==> config.mk <==
export PLATFORM = asap7
export DESIGN_NAME = instr_encode_loader
export DESIGN_NICKNAME = d
export VERILOG_FILES = /design/src/rtl/instr_encode_loader.sv
export SDC_FILE = /design/constraint.sdc
export NUM_CORES = 1
export LEC_CHECK = 0
export ABC_CLOCK_PERIOD_IN_PS = 470
export BUFFER_PORTS_ARGS = -buffer_cell BUFx2_ASAP7_75t_R
export CORE_MARGIN = 1.2
export CORE_UTILIZATION = 34
export CORNER = BC
export DETAILED_ROUTE_END_ITERATION = 10
export HOLD_SLACK_MARGIN = 10.0
export SYNTH_ARGS = -nofsm -noshare
export SYNTH_HDL_FRONTEND = slang
export SYNTH_SLANG_ARGS = --single-unit
==> constraint.sdc <==
# times in ps, capacitances in fF
create_clock -name clk -period 470 [get_ports clk]
set_clock_uncertainty 10 [all_clocks]
set_input_delay 0 -clock clk [delete_from_list [all_inputs] [get_ports clk]]
set_output_delay 0 -clock clk [all_outputs]
set_load 0.5 [all_outputs]
==> src/rtl/instr_encode_loader.sv <==
// instr_encode_loader: packs decoded RV32I field bundles into 32-bit words
// and streams them into consecutive instruction-memory locations. It stops on
// the last bundle or when memory is full, then pulses done.
module instr_encode_loader #(
  parameter int ADDR_W    = 8,
  parameter int BASE_ADDR = 0
) (
  input  logic              clk,
  input  logic              rst,
  input  logic              start,
  input  logic              in_valid,
  output logic              in_ready,
  input  logic [2:0]        in_kind,
  input  logic              in_last,
  input  logic [2:0]        in_funct3,
  input  logic              in_funct7_5,
  input  logic [4:0]        in_rd,
  input  logic [4:0]        in_rs1,
  input  logic [4:0]        in_rs2,
  input  logic [31:0]       in_imm,
  output logic              imem_we,
  output logic [ADDR_W-1:0] imem_addr,
  output logic [31:0]       imem_wdata,
  output logic [ADDR_W:0]   count,
  output logic              done,
  output logic [1:0]        err
);

  localparam logic [1:0] S_IDLE = 2'd0;
  localparam logic [1:0] S_RUN  = 2'd1;
  localparam logic [1:0] S_DONE = 2'd2;

  localparam logic [31:0]       L_BASE32 = BASE_ADDR;
  localparam logic [ADDR_W-1:0] L_BASE   = L_BASE32[ADDR_W-1:0];
  localparam logic [ADDR_W-1:0] L_TOP    = '1;

  logic [1:0]        r_state;
  logic [ADDR_W-1:0] r_addr;
  logic [ADDR_W:0]   r_cnt;
  logic [1:0]        r_err;
  // r_stop: program is over (last accepted or top address written);
  // the write cycle still runs, then the FSM leaves RUN.
  logic              r_stop;
  logic              r_full;
  logic              r_we;
  logic [ADDR_W-1:0] r_waddr;
  logic [31:0]       r_wdata;

  logic              w_ready;
  logic              w_acc;
  logic              w_legal;
  logic              w_shift;
  logic [31:0]       w_enc;

  assign w_ready = (r_state == S_RUN) && !r_stop;
  assign w_acc   = in_valid && w_ready;
  assign w_legal = !(in_kind[2] && in_kind[1]);
  assign w_shift = (in_funct3 == 3'b001) || (in_funct3 == 3'b101);

  // Field packing per opcode class; illegal kinds encode to zero (never written)
  always_comb begin
    w_enc = 32'h0;
    case (in_kind)
      3'd0: w_enc = {1'b0, in_funct7_5, 5'b0, in_rs2, in_rs1, in_funct3, in_rd, 7'b0110011};
      3'd1: w_enc = {in_imm[11:0], in_rs1, 3'b010, in_rd, 7'b0000011};
      3'd2: w_enc = {in_imm[11:5], in_rs2, in_rs1, 3'b010, in_imm[4:0], 7'b0100011};
      3'd3: w_enc = {in_imm[12], in_imm[10:5], in_rs2, in_rs1, 3'b000,
                     in_imm[4:1], in_imm[11], 7'b1100011};
      3'd4: w_enc = {in_imm[31:12], in_rd, 7'b0110111};
      3'd5: begin
        if (w_shift)
          w_enc = {1'b0, in_funct7_5, 5'b0, in_imm[4:0], in_rs1, in_funct3, in_rd, 7'b0010011};
        else
          w_enc = {in_imm[11:0], in_rs1, in_funct3, in_rd, 7'b0010011};
      end
      default: w_enc = 32'h0;
    endcase
  end

  // Control FSM: address/count tracking, stop detection and sticky errors
  always_ff @(posedge clk or posedge rst) begin
    if (rst) begin
      r_state <= S_IDLE;
      r_addr  <= L_BASE;
      r_cnt   <= '0;
      r_err   <= 2'b00;
      r_stop  <= 1'b0;
      r_full  <= 1'b0;
    end else begin
      case (r_state)
        S_IDLE: begin
          if (start) begin
            r_state <= S_RUN;
            r_addr  <= L_BASE;
            r_cnt   <= '0;
            r_err   <= 2'b00;
            r_stop  <= 1'b0;
            r_full  <= 1'b0;
          end
        end
        S_RUN: begin
          if (r_stop) begin
            r_state <= S_DONE;
            if (r_full) r_err[1] <= 1'b1;
          end else if (w_acc) begin
            if (w_legal) begin
              r_addr <= r_addr + 1'b1;
              r_cnt  <= r_cnt + 1'b1;
              if (r_addr == L_TOP) begin
                r_full <= 1'b1;
                r_stop <= 1'b1;
              end
            end else begin
              r_err[0] <= 1'b1;
            end
            if (in_last) r_stop <= 1'b1;
          end
        end
        S_DONE:  r_state <= S_IDLE;
        default: r_state <= S_IDLE;
      endcase
    end
  end

  // Registered memory write port: one strobe per accepted legal bundle
  always_ff @(posedge clk or posedge rst) begin
    if (rst) begin
      r_we    <= 1'b0;
      r_waddr <= '0;
      r_wdata <= 32'h0;
    end else begin
      r_we <= w_acc && w_legal;
      if (w_acc && w_legal) begin
        r_waddr <= r_addr;
        r_wdata <= w_enc;
      end
    end
  end

  assign in_ready   = w_ready;
  assign imem_we    = r_we;
  assign imem_addr  = r_waddr;
  assign imem_wdata = r_wdata;
  assign count      = r_cnt;
  assign err        = r_err;
  assign done       = (r_state == S_DONE);

endmodule
* After elaboration in Yosys (flattened, before gate mapping)
Cells that the tools add are included.
** Storage, ports and cells
- Flip-flop bits (word level) :: 64
- Input bits :: 59
- Output and inout bits :: 54
- Logic and storage cells :: 80
** Operators by class
- $add $sub $neg :: 2
- Equal/unequal tests :: 18
- Multiplexer cells :: 34
- Reduce and logical (&&, ||, !) cells :: 16
** Operator list (number)
- case mux 32 bit (6 select lines) :: 1
- two-way mux 9 bit :: 4
- two-way mux 32 bit :: 1
- two-way mux 8 bit :: 4
- case mux 9 bit (2 select lines) :: 1
- case mux 8 bit (2 select lines) :: 1
- two-way mux 1 bit :: 15
- inequality test 2 bit (second input constant) :: 6
- AND reduction 5 bit :: 2
- adder 9 x 1 -> 9 bit (second input constant) :: 1
- == test 3 bit (second input constant) :: 3
- adder 8 x 1 -> 8 bit (second input constant) :: 1
- == test 8 bit (second input constant) :: 1
- case mux 2 bit (2 select lines) :: 2
- == test 3 x 1 -> 1 bit (second input constant) :: 2
- == test 3 x 2 -> 1 bit (second input constant) :: 2
- two-way mux 2 bit :: 3
- AND reduction 6 bit :: 1
- logical AND 1 bit :: 4
- inequality test 2 x 1 -> 1 bit (second input constant) :: 2
- case mux 1 bit (2 select lines) :: 2
- AND reduction 2 bit :: 2
- AND reduction 4 bit :: 1
- logical NOT 3 bit :: 1
- 6 further kinds :: 7

* Logic depth before layout (Yosys ltp)
Gate-level depths: netlist (run 1).
- Word-level depth :: 7
- Gate-level depth with buffers :: 6
- Depth with buffers taken out :: 6

* Worst setup path after synthesis (run 1)
Ideal clock, no wire load.
- Path type :: register -> register
- From :: register r_state[0]
- To :: register r_wdata[25] (netlist: imem_wdata[25])
- Setup time :: 14.8 ps
- Data arrival time :: 173.9 ps
- Required time :: 445.2 ps
- Setup slack :: 271.3 ps
- Stages on the path, launching flop included :: 7
- Path buffers :: 0
- Period minus slack after synthesis :: 198.7 ps
- Cell sequence :: DFFASRHQNx1 > INVx4 > AND4x2 > NAND2x2 > INVx2 > AND3x4 > AO222x2
** On the way
- Word-level cells in the longest chain between the ends :: 4
** Ends and longest elaborated chain
- from (decl) :: line 37 : logic [1:0] r_state;
- from (signal assigned) :: line 83 : r_state <= S_IDLE;
- from (signal assigned) :: line 93 : r_state <= S_RUN;
- from (signal assigned) :: line 103 : r_state <= S_DONE;
- == test 2 x 1 -> 1 bit :: line 55 : assign w_ready = (r_state == S_RUN) && !r_stop;
- logical AND 1 bit :: line 55
- logical AND 1 bit :: line 56 : assign w_acc = in_valid && w_ready;
- logical AND 1 bit :: line 133 : if (w_acc && w_legal) begin
- to (signal assigned) :: line 135 : r_wdata <= w_enc;
- to (decl) :: line 47 : logic [31:0] r_wdata;
Every way passes these cells.
A chain may end at the register's enable or synchronous reset.

* Final worst setup path (run 1)
- From :: register r_state[0]
- To :: register r_wdata[26] (netlist: imem_wdata[26])
Same word-level chain as after synthesis.

==> run metrics, run 1 <==
status complete, no violations; final setup margin 144 ps; Die H 14.1 µm; Worst setup EP type flip-flop; Final min period 326 ps; Starting Density 35.1%; largest net degree at the start of global routing 63; drc violations 0; Yosys top cell area share 50.9%; PostCTS Resize Cnt 0; FF-to-FF Start r_state[0]; relative slew slack 37.1%; final setup vio count 0; number of port buffers 111; Worst setup SP type flip-flop; Layout Nets 718; clk slew on worst S/H paths 16 ps; XOR/XNOR Fraction of Synth Area 2.81%; RSZ-0062 raised after global routing no; Syn Area/Cell 0.149 µm²; total routed wirelength 1360 µm; Boundary Pins 113; CTS tree done; Synth async-reset ratio 100%; GRT Resource Usage Total 7.91%; Iter 0 DRT Violations 126; maximum vdd drop 0.00348 V; Final Slew Violations 0; RR Endpoint imem_wdata[26]; clock insertion delay at the later pin of the skew report 47 ps; GR Overflow Total 0; dpl hpwl 863 µm; Layout area overhead 58.8%; postcts setup bufs 0; Yosys warning total 1; Clock Sinks 62; MaxCap Viol Count 0; Clock Tree Buf Depth 2; Seq/Total Area, Yosys 50.9%; Hold Slack 13.0 ps; termination of the worst setup path imem_wdata[26]; RePlAce Congestion 0.545; largest area contributor in the netlist DFFASRHQNx1; Die Wd 14.1 µm; final hold vios 0; slew at the pin with the worst max-slew slack 201 ps; post-synthesis adder-cell area fraction 0%; vias in the first global route 4000; Antenna Violating Nets Remaining 0; Core ar. 132 µm²; antenna cells 0; CTS Root Cell BUFx4; Synth Cell Area 46.2 µm²; vias post-DR 4471; CTS buffer count 9; hold path depth 5; top cells by area, synth DFFASRHQNx1, INVx1, AO22x1, OA21x2, AO222x2; die footprint 198 µm²; worst hold path type in2reg; # rows 42; Post-Syn Instances 309; setup TNS 0 ps; CP Max Fanout 32; PD cells 13400 mW/mm²; H-tree levels 3; Static Leak 35.8 nW; Worst Path Arrival 350 ps; final period utilization 69.4%; library cells used by synthesis 38; routed length per instance 1.82 µm; drt pass-1 iters 4; simple logic cell fraction of the synthesized area 13.9%; fraction of layout cells with a size suffix above 1 57.2%; CP required 494 ps; main combinational cell family by area after synthesis compound AO/OA/AOI/OAI gates; post-synthesis compound-gate area fraction 23.2%; WS Path Type reg2reg; Post-Place Worst Slack 189 ps; FMAX 3.06 GHz; Vias/cell 5.98; start point of the critical path r_state[0]; Post-CTS Hold Fix Bufs 117; FF-to-FF path depth 9; worst reg-to-reg setup slack 144 ps; Synth Flop Type DFFASRHQNx1; wire length of the first global-routing pass 1990 µm; number of synthesized register bits 62
## synthesized netlist by cell type, types with 7 or more instances
master	instances
AND2x2	16
AND3x1	12
AO21x1	18
AO221x1	9
AO222x2	10
AO22x1	16
BUFx2	10
DFFASRHQNx1	62
INVx1	68
NAND2x1	7
OA21x2	20
XNOR2x2	7
## critical path, stage by stage, from the launching register on
cell	delay [ps]
DFFASRHQNx1	59
INVx4	14
AND4x2	48
NAND2x2	37
INVx2	47
AND3x4	32
AO222x2	19
BUFx2	14
BUFx2	12
BUFx2	12
## cells in the final DEF (no fill, tap or decap)
cell | netlist | routed
TIEHIx1 | 1 | 62
INVx2 | 1 | 2
XNOR2x1 | 1 | 1
OR3x4 | 4 | 4
NOR2x1 | 5 | 5
BUFx4 | 0 | 9
INVx1 | 68 | 67
AOI22x1 | 1 | 1
OR2x2 | 1 | 1
NAND2x1 | 7 | 7
AND3x1 | 12 | 12
AND3x4 | 1 | 1
AO32x1 | 3 | 3
AND2x2 | 16 | 16
AND4x2 | 2 | 2
NAND2x2 | 1 | 1
AOI21x1 | 3 | 3
OR4x1 | 3 | 3
INVx4 | 1 | 1
OR5x1 | 1 | 1
AO21x1 | 18 | 18
TIELOx1 | 1 | 1
AO221x1 | 9 | 9
OAI21x1 | 2 | 2
NOR3x1 | 1 | 1
OA21x2 | 20 | 20
OR3x2 | 1 | 1
OA211x2 | 6 | 6
AO222x2 | 10 | 10
BUFx8 | 0 | 1
AO22x1 | 16 | 16
BUFx12 | 0 | 2
INVx3 | 0 | 2
AND5x1 | 3 | 3
DFFASRHQNx1 | 62 | 62
OR3x1 | 6 | 6
BUFx2 | 10 | 293
XNOR2x2 | 7 | 7
AOI211x1 | 1 | 1
AND2x4 | 1 | 1
## flip-flops by register name (all words and copies together) (netlist names)
register	cells
r_addr	8
count	9
r_stop	1
err	2
imem_we	1
r_full	1
imem_wdata	30
r_state	2
imem_addr	8
## where the power goes
part	internal (mW)	leakage (nW)	total, mW	switching (mW)
combinational	0.295	27.4	0.495	0.200
sequential	0.283	6.91	0.320	0.0373
clock	0.0910	1.48	0.165	0.0738
## metal layers
layer | vias up | track usage (%) | routed length (µm) | share of wire (%)
M5 | 0 | 2.19 | 47 | 3.4
M2 | 2408 | 18.1 | 517 | 38
M7 | - | 0 | 0 | 0
M1 | 1695 | - | - | -
M3 | 315 | 14.9 | 626 | 46
M6 | 0 | 0 | 0 | 0
M4 | 53 | 3.87 | 172 | 13
## how the worst min path moves through the flow
stage / startpoint / endpoint
after floorplan: in_last / r_stop
after global placement: in_imm[14] / imem_wdata[14]
after detailed placement: in_imm[14] / imem_wdata[14]
after CTS: in_imm[29] / imem_wdata[29]
after global routing: in_kind[1] / imem_wdata[6]
final: in_kind[2] / err[0]
## area by class of cell
cell class / instances / area, µm²
tie: 63 / 2.76
tap: 84 / 2.45
timing repair buffer: 291 / 21.2
fill: 698 / 58.3
clock buffer: 14 / 1.71
sequential: 62 / 23.5
inverter: 70 / 3.13
multi-input combinational: 162 / 18.4
clock inverter: 2 / 0.146
## through the flow
stage | cell area (µm²) | power, mW | util [%] | instances
floorplan | 48.9 | 0.577 | - | 370
global placement | 58.4 | 0.689 | 44.3 | 552
detailed placement | 58.4 | 0.690 | 44.3 | 552
CTS | 68.7 | 0.932 | 52.2 | 685
global route | 73.3 | 1.02 | 55.7 | 748
finish | 73.3 | 0.980 | 55.7 | 748
## logic make-up after synthesis
logic type	count (synthesis)
AOI/OAI and AO/OA	89
buffers and inverters	83
and+or+nand+nor	65
DFF	62
xor gates and xnor gates	8
other	2
No activity file was read; power rests on OpenSTA's default activity.
==> inputs of run 2 (changes only) <==
--- a/config.mk
+++ b/config.mk
@@ -5,7 +5,7 @@
 export SDC_FILE = /design/constraint.sdc
 export NUM_CORES = 1
 export LEC_CHECK = 0
-export ABC_CLOCK_PERIOD_IN_PS = 470
+export ABC_CLOCK_PERIOD_IN_PS = 315
 export BUFFER_PORTS_ARGS = -buffer_cell BUFx2_ASAP7_75t_R
 export CORE_MARGIN = 1.2
 export CORE_UTILIZATION = 34
==> constraint.sdc (replaced) <==
# times in ps, capacitances in fF
create_clock -name clk -period 315 [get_ports clk]
set_clock_uncertainty 10 [all_clocks]
set_input_delay 0 -clock clk [delete_from_list [all_inputs] [get_ports clk]]
set_output_delay 0 -clock clk [all_outputs]
set_load 0.5 [all_outputs]
==> run metrics, run 2 (same netlist as run 1, synthesis figures left out) <==
status complete, no violations (unchanged); CTS buffer count 9 (unchanged); clk slew on worst S/H paths 16 ps (about the same); total routed wirelength 1330 µm (was 1360 µm); FF-to-FF Start r_state[0] (unchanged); Clock Sinks 62 (unchanged); M2 WL 541 µm (was 517 µm); Final Slew Violations 0 (unchanged); Boundary Pins 113 (unchanged); Final Cell Area 73.5 µm² (was 73.3 µm²); register area 23.5 µm² (unchanged); Starting Density 35.1% (unchanged); drt pass-1 iters 4 (unchanged); Layout Nets 721 (was 718); worst reg-to-reg setup slack 38 ps (was 144 ps); multi-input logic area 18.4 µm² (unchanged); Clock Tree Buf Depth 2 (unchanged); vias post-DR 4564 (was 4471); Cell Area, Placed 58.5 µm² (was 58.4 µm²); Die H 14.1 µm (unchanged); WS Path Type reg2reg (unchanged); Worst Path Arrival 300 ps (was 350 ps); final hold vios 0 (unchanged); setup TNS 0 ps (unchanged); fraction of layout cells with a size suffix above 1 57.3% (was 57.2%); wire length of the first global-routing pass 1960 µm (was 1990 µm); CTS Root Cell BUFx4 (unchanged); H-tree levels 3 (unchanged); number of port buffers 111 (unchanged); FF-to-FF path depth 9 (unchanged); routed length per instance 1.78 µm (was 1.82 µm); maximum vdd drop 0.00483 V (was 0.00348 V); most frequent cells in the layout BUFx2, INVx1, DFFASRHQNx1, TIEHIx1, OA21x2 (unchanged); Final min period 277 ps (was 326 ps); final period utilization 88.0% (was 69.4%); vias in the first global route 3873 (was 4000); largest net degree at the start of global routing 63 (unchanged); final instance count without filler cells 749 (was 748); slew at the pin with the worst max-slew slack 221 ps (was 201 ps); relative slew slack 31.1% (was 37.1%); final setup vio count 0 (unchanged); Antenna Violating Nets Remaining 0 (unchanged); FMAX 3.61 GHz (was 3.06 GHz); Vias/cell 6.09 (was 5.98); Static Leak 35.9 nW (was 35.8 nW); Worst setup EP type flip-flop (unchanged); dpl hpwl 868 µm (was 863 µm); CTS tree done (unchanged); # rows 42 (unchanged); M3 wire length 596 µm (was 626 µm); Worst setup SP type flip-flop (unchanged); Layout area overhead 59.1% (was 58.8%); GRT Resource Usage Total 7.85% (was 7.91%); Iter 0 DRT Violations 166 (was 126); CP required 338 ps (was 494 ps); start point of the critical path r_state[0] (unchanged); max FFs per register 30 (unchanged); antenna cells 0 (unchanged); most common cell after layout, fill and taps aside BUFx2 (unchanged); worst hold path type in2async (was in2reg); clock insertion delay at the later pin of the skew report 46 ps (was 47 ps); Fillers 668 (was 698); placed insts 553 (was 552); die footprint 198 µm² (unchanged); PostCTS Resize Cnt 0 (unchanged); RR Endpoint imem_wdata[25] (was imem_wdata[26]); PD cells 19800 mW/mm² (was 13400 mW/mm²); CP Max Fanout 19 (was 32); RSZ-0062 raised after global routing no (unchanged); WL M4 143 µm (was 172 µm); GR Overflow Total 0 (unchanged); Core ar. 132 µm² (unchanged); drc violations 0 (unchanged); RePlAce Congestion 0.549 (was 0.545); MaxCap Viol Count 0 (unchanged); Die Wd 14.1 µm (unchanged)
run 2: what timing repair did:
action | in CTS | in global routing
endpoints found under the hold margin | 117 | 24
hold buffers | 114 | 68
setup buffers | 0 | 0
endpoints found under the setup margin | 0 | 0
run 2: metrics by stage:
step,utilization [%],power (mW),hold WS [ps],setup slack (ps)
after floorplan,-,0.860,-4.76,116
after global placement,44.4,1.03,7.48,84.4
after detailed placement,44.4,1.03,7.48,80.3
after CTS,52.0,1.38,-28.6,56.0
after global routing,55.8,1.51,12.9,31.4
final,55.8,1.46,11.2,37.8
run 2: cell type report:
type	instances	area share, %
clock buffer	14	2.38
inverter	70	4.27
multi-input combinational	162	25.1
sequential	62	32.0
tap	84	3.33
tie	63	3.75
timing repair buffer	294	29.2
run 2: where the power goes:
| part | switching (mW) | internal [mW] |
|---|---|---|
| sequential | 0.0552 | 0.423 |
| clock | 0.103 | 0.136 |
| combinational | 0.297 | 0.441 |
run 2: how the worst max path moves through the flow:
stage | end | slack [ps] | cells past startpoint
floorplan | imem_wdata[25] | 116 | 6
detailed placement | imem_wdata[28] | 80 | 6
global placement | imem_wdata[25] | 84 | 6
global route | imem_wdata[25] | 31 | 9
finish | imem_wdata[25] | 38 | 9
CTS | imem_wdata[31] | 56 | 7
run 2: worst max-delay path, stage by stage, from the launching register on:
cell	delay, ps
DFFASRHQNx1	59
INVx4	14
AND4x2	49
NAND2x2	11
INVx2	27
AND3x4	30
AO222x2	20
BUFx2	13
BUFx2	12
BUFx2	12
run 2: per-layer routing:
metal / part of all wire [%] / up-vias / GRT usage [%]
M1: - / 1698 / -
M4: 11 / 51 / 2.64
M3: 45 / 314 / 14.2
M2: 41 / 2501 / 18.9
M7: 0 / - / 0
M6: 0 / 0 / 0
M5: 3.9 / 0 / 3.16
==> inputs of run 3 (changes only) <==
--- a/config.mk
+++ b/config.mk
@@ -5,13 +5,14 @@
 export SDC_FILE = /design/constraint.sdc
 export NUM_CORES = 1
 export LEC_CHECK = 0
-export ABC_CLOCK_PERIOD_IN_PS = 315
+export ABC_CLOCK_PERIOD_IN_PS = 358
 export BUFFER_PORTS_ARGS = -buffer_cell BUFx2_ASAP7_75t_R
 export CORE_MARGIN = 1.2
 export CORE_UTILIZATION = 34
 export CORNER = BC
 export DETAILED_ROUTE_END_ITERATION = 10
 export HOLD_SLACK_MARGIN = 10.0
+export MAX_ROUTING_LAYER = M5
 export SYNTH_ARGS = -nofsm -noshare
 export SYNTH_HDL_FRONTEND = slang
 export SYNTH_SLANG_ARGS = --single-unit
==> constraint.sdc (replaced) <==
# times in ps, capacitances in fF
create_clock -name clk -period 358 [get_ports clk]
set_clock_uncertainty 10 [all_clocks]
set_input_delay 0 -clock clk [delete_from_list [all_inputs] [get_ports clk]]
set_output_delay 0 -clock clk [all_outputs]
set_load 0.5 [all_outputs]
==> run metrics, run 3 (same netlist as run 1, synthesis figures left out) <==
Clock Tree Buf Depth 2 (unchanged); vias in the first global route 3866 (was 3873); MaxCap Viol Count 0 (unchanged); Static Leak 35.8 nW (was 35.9 nW); Crit path top cell by count BUFx2 (unchanged); postcts setup bufs 0 (unchanged); Buf/Inv on CP 5 (unchanged); # rows 42 (unchanged); maximum vdd drop 0.00438 V (was 0.00483 V); Boundary Pins 113 (unchanged); Worst path slowest cell DFFASRHQNx1 (unchanged); routed length per instance 1.82 µm (was 1.78 µm); vias post-DR 4472 (was 4564); FF-to-FF Start r_state[0] (unchanged); final setup vio count 0 (unchanged); CP Max Fanout 19 (unchanged); CTS buffer count 9 (unchanged); CP delay by family, top simple AND/OR/NAND/NOR gates (unchanged); CP required 382 ps (was 338 ps); CP max stage delay 59 ps (about the same); RR Endpoint imem_wdata[25] (unchanged); setup TNS 0 ps (unchanged); final period utilization 76.6% (was 88.0%); total routed wirelength 1360 µm (was 1330 µm); crit-path cells INVx4, AND4x2, NAND2x2, INVx2, AND3x4, AO222x2, BUFx2, BUFx2, BUFx2 (unchanged); Final min period 274 ps (was 277 ps); CTS tree done (unchanged); Layout Nets 720 (was 721); PD cells 17400 mW/mm² (was 19800 mW/mm²); drc violations 0 (unchanged); relative slew slack 36.0% (was 31.1%); FF-to-FF path depth 9 (unchanged); die footprint 198 µm² (unchanged); slew at the pin with the worst max-slew slack 205 ps (was 221 ps); GR Overflow Total 0 (unchanged); Iter 0 DRT Violations 109 (was 166); Post-Place Worst Slack 124 ps (was 80.3 ps); GRT Resource Usage Total 10.3% (was 7.85%); drt pass-1 iters 4 (unchanged); antenna cells 0 (unchanged); Antenna Violating Nets Remaining 0 (unchanged); most frequent cells in the layout BUFx2, INVx1, DFFASRHQNx1, TIEHIx1, OA21x2 (unchanged); fraction of layout cells with a size suffix above 1 57.3% (unchanged); clk slew on worst S/H paths 15 ps (was 16 ps); FMAX 3.64 GHz (was 3.61 GHz); Layout area overhead 58.8% (was 59.1%); Final Slew Violations 0 (unchanged); final hold vios 0 (unchanged); Worst setup EP type flip-flop (unchanged); Starting Density 35.1% (unchanged); Core ar. 132 µm² (unchanged); Worst setup SP type flip-flop (unchanged); Worst Hold End imem_addr[6]; CTS Root Cell BUFx4 (unchanged); WS Path Type reg2reg (unchanged); Die Wd 14.1 µm (unchanged); final setup margin 83.6 ps (was 37.8 ps); dpl hpwl 868 µm (about the same); most common cell after layout, fill and taps aside BUFx2 (unchanged); H-tree levels 3 (unchanged); worst hold path type in2reg (was in2async); largest net degree at the start of global routing 63 (unchanged); Hold Slack 13.7 ps (was 11.2 ps); max FFs per register 30 (unchanged); RSZ-0062 raised after global routing no (unchanged); Worst Hold Launch in_valid; start point of the critical path r_state[0] (unchanged); number of port buffers 111 (unchanged); wire length of the first global-routing pass 1960 µm (about the same); Clock Sinks 62 (unchanged); Die H 14.1 µm (unchanged); worst reg-to-reg setup slack 84 ps (was 38 ps); status complete, no violations (unchanged); hold path depth 5; clock insertion delay at the later pin of the skew report 46 ps (about the same); Vias/cell 5.97 (was 6.09); RePlAce Congestion 0.588 (was 0.549); Worst Path Arrival 298 ps (was 300 ps)
run 3: power breakdown:
group / switching [mW] / internal [mW] / total [mW] / leakage [nW]
sequential: 0.0482 / 0.372 / 0.420 / 6.91
clock: 0.0928 / 0.114 / 0.207 / 1.35
combinational: 0.265 / 0.388 / 0.653 / 27.5
total: 0.406 / 0.874 / 1.28 / 35.8
run 3: area by class of cell:
type | count | area [µm²]
Sequential cell | 62 | 23.5
Multi-Input combinational cell | 162 | 18.4
Tie cell | 63 | 2.76
Inverter | 70 | 3.13
Fill cell | 675 | 58.3
Tap cell | 84 | 2.45
Timing Repair Buffer | 293 | 21.4
Clock buffer | 15 | 1.72
run 3: tightest hold or removal path, cell delays in order:
cell    delay (ps)
BUFx2           10
BUFx2           13
AND4x2          26
AO21x1          21
OA21x2          11
run 3: through the flow:
step                instances  util, %  total power [mW]  area, µm²
floorplan                 370        -             0.757       48.9
global placement          553     44.4             0.905       58.5
detailed placement        553     44.4             0.908       58.5
finish                    749     55.7              1.28       73.4
CTS                       682     52.0              1.21       68.5
global route              749     55.7              1.33       73.4
run 3: how the worst max path moves through the flow:
stage	endpoint	slack, ps	cells past startpoint
after floorplan	imem_wdata[25]	159	6
after global placement	imem_wdata[25]	128	6
after detailed placement	imem_wdata[27]	124	6
after CTS	imem_wdata[31]	99	7
after global routing	imem_wdata[28]	76	9
final	imem_wdata[25]	84	9
run 3: repair_timing:
item / in CTS / in global routing
endpoints found under the hold margin: 111 / 24
hold buffers: 114 / 67
gates resized for setup: 0 / 0
endpoints found under the setup margin: 0 / 0
run 3: routing by layer:
layer | vias up | track usage [%] | wire (µm) | share of wire [%]
M1 | 1697 | - | - | -
M2 | 2417 | 19.1 | 543 | 40
M3 | 310 | 14.4 | 619 | 45
M4 | 48 | 2.72 | 148 | 11
M5 | 0 | 2.91 | 53 | 3.9
M6 | 0 | - | 0 | 0
M7 | - | - | 0 | 0
